<file path="src/rtl/mul_seq6801_pkg.sv">
// Shared CPU package slice: CC bit indices, MUL sequencer state type and helpers.
// Used by mul_seq6801 (optional feature macro: MUL_ZERO_SKIP_EN).
package mul_seq6801_pkg;

  // 6801 condition-code bit positions (bits 7:6 read as 1 on real silicon).
  localparam int CBIT = 0;
  localparam int VBIT = 1;
  localparam int ZBIT = 2;
  localparam int NBIT = 3;
  localparam int IBIT = 4;
  localparam int HBIT = 5;
  localparam int XBIT = 6;
  localparam int SBIT = 7;

  localparam int         MUL_ITERS    = 8;
  localparam logic [2:0] MUL_LAST_CNT = 3'(MUL_ITERS - 1);

  typedef enum logic [1:0] {
    IDLE = 2'd0,
    ITER = 2'd1,
    DONE = 2'd2
  } mul_state_t;

  // MUL touches only C, which takes bit 7 of the product (the rounding bit of B).
  function automatic logic [7:0] cc_mul_update(input logic [7:0] cc, input logic c);
    logic [7:0] r;
    r       = cc;
    r[CBIT] = c;
    return r;
  endfunction

endpackage

</file>
<file path="src/rtl/mul_seq6801_step.sv">
// One shift-and-add step of the 6801 MUL: conditionally add mcand into hi,
// then shift the 17-bit {carry,hi,lo} right by one, keeping the low 16 bits.
module mul6801_step (
  input  logic [7:0]  hi,
  input  logic [7:0]  lo,
  input  logic [7:0]  mcand,
  output logic [15:0] nxt
);

  logic [8:0] sum;

  always_comb begin
    sum = {1'b0, hi} + (lo[0] ? {1'b0, mcand} : 9'd0);
    nxt = {sum, lo[7:1]};
  end

endmodule

</file>
<file path="src/rtl/mul_seq6801.sv">
// Multi-cycle 6801 MUL sequencer: ACCD = ACCA * ACCB, one multiplier bit per clock.
// Optional MUL_ZERO_SKIP_EN: zero operand finishes immediately (not cycle-exact).
module mul_seq6801
  import mul_seq6801_pkg::*;
(
  input  logic        clk,
  input  logic        rst,
  input  logic        hold,
  input  logic        start,
  input  logic [7:0]  acca,
  input  logic [7:0]  accb,
  input  logic [7:0]  cc_in,
  output logic        busy,
  output logic        done,
  output logic [15:0] prod,
  output logic [7:0]  cc_out,
  output logic        cc_load
);

  // Handshake: start is a one-cycle request honoured only in IDLE or in the
  // done cycle (hold low); done is a one-cycle pulse with prod/cc_out valid,
  // and busy covers every cycle from the accepting edge to the edge after done.

  mul_state_t state;
  logic [7:0]  mcand;
  logic [7:0]  hi;
  logic [7:0]  lo;
  logic [2:0]  cnt;
  logic [15:0] step_nxt;
  logic        skip;

  mul6801_step u_step (
    .hi    (hi),
    .lo    (lo),
    .mcand (mcand),
    .nxt   (step_nxt)
  );

`ifdef MUL_ZERO_SKIP_EN
  assign skip = (acca == 8'h00) || (accb == 8'h00);
`else
  assign skip = 1'b0;
`endif

  always_ff @(posedge clk or posedge rst) begin
    if (rst) begin
      state <= IDLE;
      mcand <= 8'h00;
      hi    <= 8'h00;
      lo    <= 8'h00;
      cnt   <= 3'd0;
      busy  <= 1'b0;
      done  <= 1'b0;
      prod  <= 16'h0000;
    end else if (!hold) begin
      case (state)
        IDLE, DONE: begin
          done <= 1'b0;
          if (start) begin
            mcand <= acca;
            hi    <= 8'h00;
            lo    <= accb;
            cnt   <= 3'd0;
            busy  <= 1'b1;
            if (skip) begin
              state <= DONE;
              done  <= 1'b1;
              prod  <= 16'h0000;
            end else begin
              state <= ITER;
            end
          end else begin
            state <= IDLE;
            busy  <= 1'b0;
          end
        end
        ITER: begin
          {hi, lo} <= step_nxt;
          cnt      <= cnt + 3'd1;
          // The last step's result goes straight into prod so it is valid with done.
          if (cnt == MUL_LAST_CNT) begin
            state <= DONE;
            done  <= 1'b1;
            prod  <= step_nxt;
          end
        end
        default: begin
          state <= IDLE;
          busy  <= 1'b0;
          done  <= 1'b0;
        end
      endcase
    end
  end

  assign cc_out  = cc_mul_update(cc_in, prod[7]);
  assign cc_load = done;

endmodule

</file>
<file path="config.mk">
export PLATFORM = asap7
export DESIGN_NAME = mul_seq6801
export DESIGN_NICKNAME = d
export VERILOG_FILES = /design/src/rtl/mul_seq6801_pkg.sv /design/src/rtl/mul_seq6801_step.sv /design/src/rtl/mul_seq6801.sv
export SDC_FILE = /design/constraint.sdc
export NUM_CORES = 1
export LEC_CHECK = 0
export ABC_CLOCK_PERIOD_IN_PS = 560
export BUFFER_PORTS_ARGS = -buffer_cell BUFx2_ASAP7_75t_R
export CELL_PAD_IN_SITES_DETAIL_PLACEMENT = 0
export CELL_PAD_IN_SITES_GLOBAL_PLACEMENT = 1
export CORE_AREA = 1 1 10.3 12.3
export CORNER = WC
export DETAILED_ROUTE_END_ITERATION = 8
export DIE_AREA = 0 0 11.3 13.3
export GPL_TIMING_DRIVEN = 0
export PLACE_DENSITY = 0.89
export SYNTH_ARGS = -nofsm -noshare
export SYNTH_HDL_FRONTEND = slang
export SYNTH_SLANG_ARGS = --single-unit
</file>
<file path="constraint.sdc">
# times in ps, capacitances in fF
create_clock -name clk -period 560 [get_ports clk]
set_input_delay 0 -clock clk [delete_from_list [all_inputs] [get_ports clk]]
set_output_delay 0 -clock clk [all_outputs]
set_load 2 [all_outputs]
</file>
Word level (Yosys, flattened, before mapping)
Index checks and enable logic that the tools add are counted.

word-level totals
  flip-flop bits (word level) = 47
  latch bits = 0
  memory bits (writable) = 0
  bits in read-only memories = 0
  output and inout bits = 27
  memories = 0

operators by class
  $add $sub $neg = 2
  $mul = 0
  div/mod/pow operators = 0
  $lt $le $gt $ge = 0
  eq/ne operators = 5
  shift operators = 0
  muxes and demuxes = 14
  bitwise operators = 2
  reduce and logical (&&, ||, !) cells = 8

operator list
  kind                 count
  $pmux 8 s2           2
  $mux 8               3
  $add 8x9->9          1
  $reduce_and 3->1     3
  $pmux 3 s2           1
  $mux 1               4
  $ne 2x2->1 const B   2
  $pmux 2 s2           1
  $reduce_and 2->1     2
  $add 3x1->3 const B  1
  $eq 3x3->1 const B   1
  $mux 3               1
  $eq 2x1->1 const B   1
  $eq 2x2->1 const B   1
  $logic_not 2->1      1
  $mux 2               1
  $not 1->1            2
  $pmux 1 s2           1
  $reduce_bool 2->1    1
  $reduce_or 2->1      1

Depth between registers and ports, before layout
Gate-level depths: netlist of the first run.

  depth in word-level cells = 4
  mapped depth = 12
  mapped depth without buffers = 8

Cells and area by module
A second synthesis of the first run with hierarchy kept.

unflattened totals
  cell total of the unflattened synthesis = 305
  area, all modules = 41.028 um^2

by module, submodules not included
  module        times used  cells an instance  area each (um^2)
  mul_seq6801   1           228                32.805
  mul6801_step  1           77                 8.223

Worst setup path after synthesis of the first run
No wires, ideal clock.

  path type = flip-flop to flip-flop
  start = register lo[0]
  end = register hi[5]
  library setup time = 33.0 ps
  data arrival time = 578.9 ps
  required time = 527.0 ps
  setup slack = -51.8 ps
  stages on the path, launching flop included = 13
  clock period less this slack = 611.8 ps
  path through = DFFASRHQNx1 BUFx4f BUFx3 BUFx3 OR2x2 FAx1 INVx1 OR4x1 AND5x1 AO21x2 NAND3x1 AO32x1 BUFx3

on the way
  longest elaborated chain between the ends = 3

ends and longest elaborated chain
  element                   line                    source
  start: declaration        mul_seq6801.sv:27       logic [7:0] lo;
  start signal: assignment  mul_seq6801.sv:78       {hi, lo} <= step_nxt;
  $mux 8                    mul_seq6801_step.sv:13  sum = {1'b0, hi} + (lo[0] ? {1'b0, mcand} : 9'd0);
  $add 8x9->9               mul_seq6801_step.sv:13
  $pmux 8 s2                mul_seq6801.sv:56       case (state)
  end signal: assignment    mul_seq6801.sv:78
  end: declaration          mul_seq6801.sv:26       logic [7:0] hi;

Every way passes these cells.
A chain may end at the register's enable or synchronous reset.

Final worst setup path of the first run
  start = register lo[0]
  end = register prod[15]

on the way
  longest elaborated chain between the ends = 2

ends and longest elaborated chain
  element                 line                    source
  $mux 8                  mul_seq6801_step.sv:13
  $add 8x9->9             mul_seq6801_step.sv:13
  end signal: assignment  mul_seq6801.sv:84       prod <= step_nxt;
  end: declaration        mul_seq6801.sv:15       output logic [15:0] prod,

Every way passes these cells.

==> impl_metrics.ini, run 1 <==
[sta]
finalWorstPathRequiredPeriod_ps = 544
setup_total_negative_slack_ps = 0
report.final.slew_viol_count = 0
setup_viol_count_final = 0
clock-skew-final_ps = 5.91
finalWorstSetupSlack_ps = 16.4
timing.final.crit_share_pct = 97.1
hold_viol_final = 0
max_freq_mhz = 1840
timing.max_slew.rel_slack_pct = 68.4
tightest_slew_ps = 101

[setup_path]
setup.worst_path.start_class = flop
cp_cell_sequence = BUFx6f -> OR3x1 -> FAx1 -> INVx1 -> OR4x1 -> AND5x1 -> AO21x2 -> BUFx2 -> NAND2x1 -> AO21x1
reg2reg_from = lo[0]
crit_startpoint = lo[0]
cp_data_arrival_time_ps = 600
cp_max_fo = 4
critical_path.n_buffers_inverters = 3
cp_top_family = simple AND/OR/NAND/NOR gates
r2r_setup_slack_ps = 16
crit_path_top_delay_cell = DFFASRHQNx1
critical_path_data_required_time_ps = 617
critical_path_class = reg2reg
end_kind = flop
critical-path-max-stage-delay_ps = 97

[run_status]
status = finished, final reports clean

[layout]
layout_commonest_cell = BUFx2
area.growth.synth_to_final_pct = 30.7
utilization_pct = 52.8
drive_above_1_share_pct = 46.3
final_cell_mix = BUFx2 (121), DFFASRHQNx1 (46), TIEHIx1 (46), INVx1 (36), NAND2x1 (31)
antennaDiodeCount = 0
num-nets-final = 475
fillCellCount = 575
postLayoutCellArea_um2 = 54.0

[detailed_routing]
wl_m3_um = 403
firstDrtPassIters = 4
wl_um = 792
ant_nets = 0
routed_wire_length_per_instance_um = 1.50
wl_m2_um = 279
via_per_inst = 5.76
dr_wl_m4_um = 67
drc = 0
dr_total_vias = 3046
maxUsedRoutingLayer = M5
drt_first_iter_violations = 83

[synthesis]
async_reset_ff_share_pct = 100
yosysUniqueCellTypes = 34
yosys_warnings = 1
syn-instance-count = 297
synthFlopType = DFFASRHQNx1
share_of_synthesized_area_occupied_by_flip_flops_and_latches_pct = 42.2
syn-cell-area_um2 = 41.3
yosys_register_bits = 46
mean_instance_size_in_the_synthesized_netlist_um2 = 0.139

[worst_hold_path]
worstHoldPathType = in2reg
hp-start = accb[1]

[floorplanning]
die_w_um = 11.3
fp.coreArea_um2 = 102
placementRows = 41
chip_height_um = 13.3
ioPinCount = 55
floorplan.die_area_um2 = 150
start_util_pct = 40.4

[placement]
placedInstanceArea_um2 = 49.8
dp.final_hpwl_um = 610
place_congestion = 0.533
dp_worst_setup_slack_ps = -53.2
port-buffer-count = 46

[power]
power.leakage_nw = 500
power_density_nw_per_um2 = 9680
vdd_ir_drop_max_uv = 3110

[flow_run]
max_cap_viol_count = 0

[clocking]
cts_max_level = 2
numCtsBuffers = 5
clock_latency_ps = 83
clock-root-buffer = BUFx4
cts_tree = done
cts.sinks = 46
clkTransAtPathRegs_ps = 40
cts.path.max_buffers = 2

[global_routing]
overflow = 0
grt_first_pass_wirelength_um = 1280
grt_pass1_vias = 2904
globalRouteTotalUtil_pct = 6.63
grt_max_degree = 22
-- layout make-up --
cell class                      instances  area (µm²)  share of cell area (%)
Timing Repair Buffer                  100        7.61                    14.1
Multi-Input combinational cell        182        19.7                    36.5
Tap cell                               82        2.39                    4.43
Inverter                               37        1.63                    3.03
Sequential cell                        46        17.4                    32.3
Clock buffer                            6       0.583                    1.08
Tie cell                               46        2.01                    3.73
Buffer                                 28        2.45                    4.54
Clock inverter                          2       0.160                   0.297
-- report_power, final --
part | switching [W] | internal [W] | total, W
combinational | 0.000148 | 0.000175 | 0.000324
clock | 0.0000246 | 0.0000153 | 0.0000399
sequential | 0.0000288 | 0.000130 | 0.000159
-- final timing paths --
kind / cells after the start / end
min in group asynchronous: 5 / prod[10]
max in group asynchronous: 5 / prod[14]
max reg2reg: 10 / prod[15]
min reg2reg: 1 / state[0]
max: 10 / prod[15]
min: 5 / lo[1]
-- what timing repair did --
item / CTS / global route
endpoints found under the hold margin: 65 / 1
gates resized for setup: 2 / 0
pin swaps: 5 / 3
setup buffers: 7 / 3
setup endpoints to repair: 4 / 4
hold buffers: 42 / 1
-- per-layer routing --
layer / vias up / GRT usage, %
M1: 1213 / -
M2: 1651 / 13.7
M3: 146 / 13.9
M4: 36 / 1.78
M5: 0 / 3.02
M6: 0 / 0
M7: - / 0
-- cell families (layout without fill, tap and decap cells) --
group | count (synthesis) | in the layout | synth area share [%]
XOR/XNOR | 12 | 12 | 4.77
AO/OA/AOI/OAI | 81 | 81 | 22.8
flip-flops | 46 | 46 | 42.2
other | 1 | 46 | 0.106
AND/OR/NAND/NOR | 84 | 84 | 18.4
buffers and inverters | 68 | 173 | 9.96
adder cells (fa/ha/maj) | 5 | 5 | 1.77
-- tightest hold or removal path: cells and delay by family --
| kind | cells | cell delay (ps) |
|---|---|---|
| AO/OA/AOI/OAI | 2 | 47 |
| buffers and inverters | 2 | 51 |
| AND/OR/NAND/NOR | 1 | 16 |
-- synthesized netlist by cell type, drive strengths merged, types with 2 or more instances --
cell type	instances	area share [%]
DFFASRHQN	46	42
INV	37	3.9
BUF	31	6.0
NAND2	31	6.6
OA21	23	5.7
AOI21	15	4.2
OR2	15	3.2
AO21	14	3.0
OR3	13	2.8
XNOR2	12	4.8
NOR2	8	1.7
OA211	8	2.3
OAI21	6	1.7
AO22	5	1.6
AND2	4	0.85
AND3	4	0.85
MAJ	4	1.3
OR4	4	0.99
AND5	2	0.56
AO211	2	1.1
AO31	2	1.1
OA22	2	0.71
OAI22	2	0.71
OR5	2	0.56
-- registers in the layout, summed over array words and instances, names as in the netlist --
signal  count
busy        1
hi          8
lo          8
mcand       8
cnt         3
prod       16
state       2
-- metrics by stage --
stage          std cells  power [W]  hold WS [ps]
3_5_place_dp         472   0.000471          26.6
4_1_cts              526   0.000525        0.0742
5_1_grt              529   0.000546         0.171
2_1_floorplan        342   0.000424          10.0
6_report             529   0.000523          2.18
3_3_place_gp         470   0.000466          40.4
No activity file was read; power rests on OpenSTA's default activity.
==> run 2: changes to the inputs <==
- ABC_CLOCK_PERIOD_IN_PS: 560 -> 508
- PLACE_DENSITY: 0.89 -> 0.86
- SLEW_MARGIN: not set -> 25
- clock period: 560 -> 508 ps (I/O delays scaled with it)
==> run 2 against run 1 <==
Effect of this change: the run now ends with setup timing unresolved; critical path depth is 1 higher; utilization rose by 0.11 points; sequential power grew 10%; first-iteration DRC count is 28% lower; sequential share of layout area fell by 0.070 points; final cell count decreased by 0.19%; combinational power is 9.3% higher; via count is 0.95% lower; clock power is 29% higher; register-to-register slack got worse by 63 ps; global-route usage grew 0.11 points.
==> impl_metrics.ini, run 2 (synthesis gave the netlist of run 1 again) <==
[run_status]
status = complete, but fails checks
failed_checks = setup timing

[placement]
port-buffer-count = 46
place_congestion = 0.532
dp.final_hpwl_um = 618

[global_routing]
grt_max_degree = 21
grt_pass1_vias = 2905
globalRouteTotalUtil_pct = 6.75
overflow = 0
grt_first_pass_wirelength_um = 1300

[setup_path]
cp_max_fo = 4
rr_worst_depth = 11
critical_path_class = reg2reg
setup.worst_path.start_class = flop
cp_data_arrival_time_ps = 613
end_kind = flop
critical_path_data_required_time_ps = 566

[sta]
setup_repair_after_global_routing_missed_its_margin = true
hold_viol_final = 0
report.final.slew_viol_count = 0
clock-skew-final_ps = 6.30
hold_slack_ps = 7.54
tightest_slew_ps = 102
timing.final.crit_share_pct = 109
timing.max_slew.rel_slack_pct = 68.0
finalWorstPathRequiredPeriod_ps = 554
finalWorstSetupSlack_ps = -46.3
max_freq_mhz = 1800
setup_viol_count_final = 6

[layout]
seq_area_um2 = 17.4
antennaDiodeCount = 0
num-nets-final = 474
drive_above_1_share_pct = 46.2
utilization_pct = 52.9
largest_register_ff_count = 16
multi_input_comb_area_um2 = 19.7
fillCellCount = 554
most_flop_heavy_register = prod
layout_commonest_cell = BUFx2
area.growth.synth_to_final_pct = 31.0
final_cell_mix = BUFx2 (118), DFFASRHQNx1 (46), TIEHIx1 (46), INVx1 (36), NAND2x1 (31)

[power]
vdd_ir_drop_max_uv = 4180
power_density_nw_per_um2 = 10700
power.leakage_nw = 503
report.power.total_w = 0.000581

[detailed_routing]
dr_total_vias = 3017
drt_first_iter_violations = 60
wl_um = 787
wl_m2_um = 284
via_per_inst = 5.71
dr_wl_m4_um = 58
routed_wire_length_per_instance_um = 1.49
wl_m3_um = 406
firstDrtPassIters = 3
ant_nets = 0
drc = 0

[clocking]
clkTransAtPathRegs_ps = 41
cts_max_level = 2
cts.path.max_buffers = 2
clock-root-buffer = BUFx4
cts.sinks = 46
cts_tree = done
clock_latency_ps = 86
numCtsBuffers = 5

[flow_run]
max_cap_viol_count = 0

[floorplanning]
start_util_pct = 40.4
die_w_um = 11.3
fp.coreArea_um2 = 102
floorplan.die_area_um2 = 150
ioPinCount = 55
chip_height_um = 13.3
placementRows = 41

[worst_hold_path]
worstHoldPathType = in2reg
whs_path_depth = 5
-- run 2: final cells by class --
class | count | share of cell area (%)
Tie cell | 46 | 3.72
Inverter | 37 | 3.05
Tap cell | 82 | 4.42
Multi-Input combinational cell | 182 | 36.4
Buffer | 28 | 4.53
Timing Repair Buffer | 99 | 14.0
Clock buffer | 6 | 1.32
Clock inverter | 2 | 0.350
Sequential cell | 46 | 32.2
-- run 2: path summary, 6_finish.rpt --
| path | slack [ps] | from | endpoint |
|---|---|---|---|
| max in group asynchronous | 422 | rst | busy |
| worst max register to register | -46 | lo[0] | prod[13] |
| worst min register to register | 88 | state[0] | state[0] |
| min in group asynchronous | 21 | rst | prod[6] |
| worst max-delay path | -46 | lo[0] | prod[13] |
| worst min-delay path | 8 | hold | busy |
-- run 2: critical path: stages, from the launching register on --
cell and delay (ps):
DFFASRHQNx1 98, BUFx6f 37, BUFx12f 25, OR2x2 37, FAx1 46, INVx1 46
OR4x1 64, AND5x1 38, AO21x2 48, NAND3x1 25, BUFx3 31, AO31x2 29
-- run 2: metrics by stage --
stage,setup WS (ps),TNS [ps],instance area (µm²),cells
global placement,-98.2,-311,49.3,470
floorplan,-73.2,-190,43.5,342
global route,-62.2,-239,54.1,528
CTS,-45.4,-131,54.1,528
finish,-46.3,-143,54.1,528
detailed placement,-102,-327,49.8,472
-- run 2: repair_timing --
item,in CTS,in global routing
endpoints found under the hold margin,47,0
setup buffers,5,0
endpoints found under the setup margin,6,6
resized for setup,2,0
pin swaps,5,1
hold buffers,46,0
-- run 2: power by group --
part	switching, W	leakage, nW	internal (W)	total (W)
Sequential	0.0000316	113	0.000143	0.000175
Combinational	0.000162	374	0.000192	0.000354
Clock	0.0000292	15.7	0.0000223	0.0000515
Total	0.000223	503	0.000357	0.000581
-- run 2: routing by layer --
| metal | track usage, % | up-vias | part of all wire [%] |
|---|---|---|---|
| M1 | - | 1213 | - |
| M2 | 14.6 | 1638 | 36 |
| M3 | 13.7 | 133 | 52 |
| M4 | 1.91 | 33 | 7.4 |
| M5 | 2.93 | 0 | 4.7 |
| M6 | 0 | 0 | 0 |
| M7 | 0 | - | 0 |
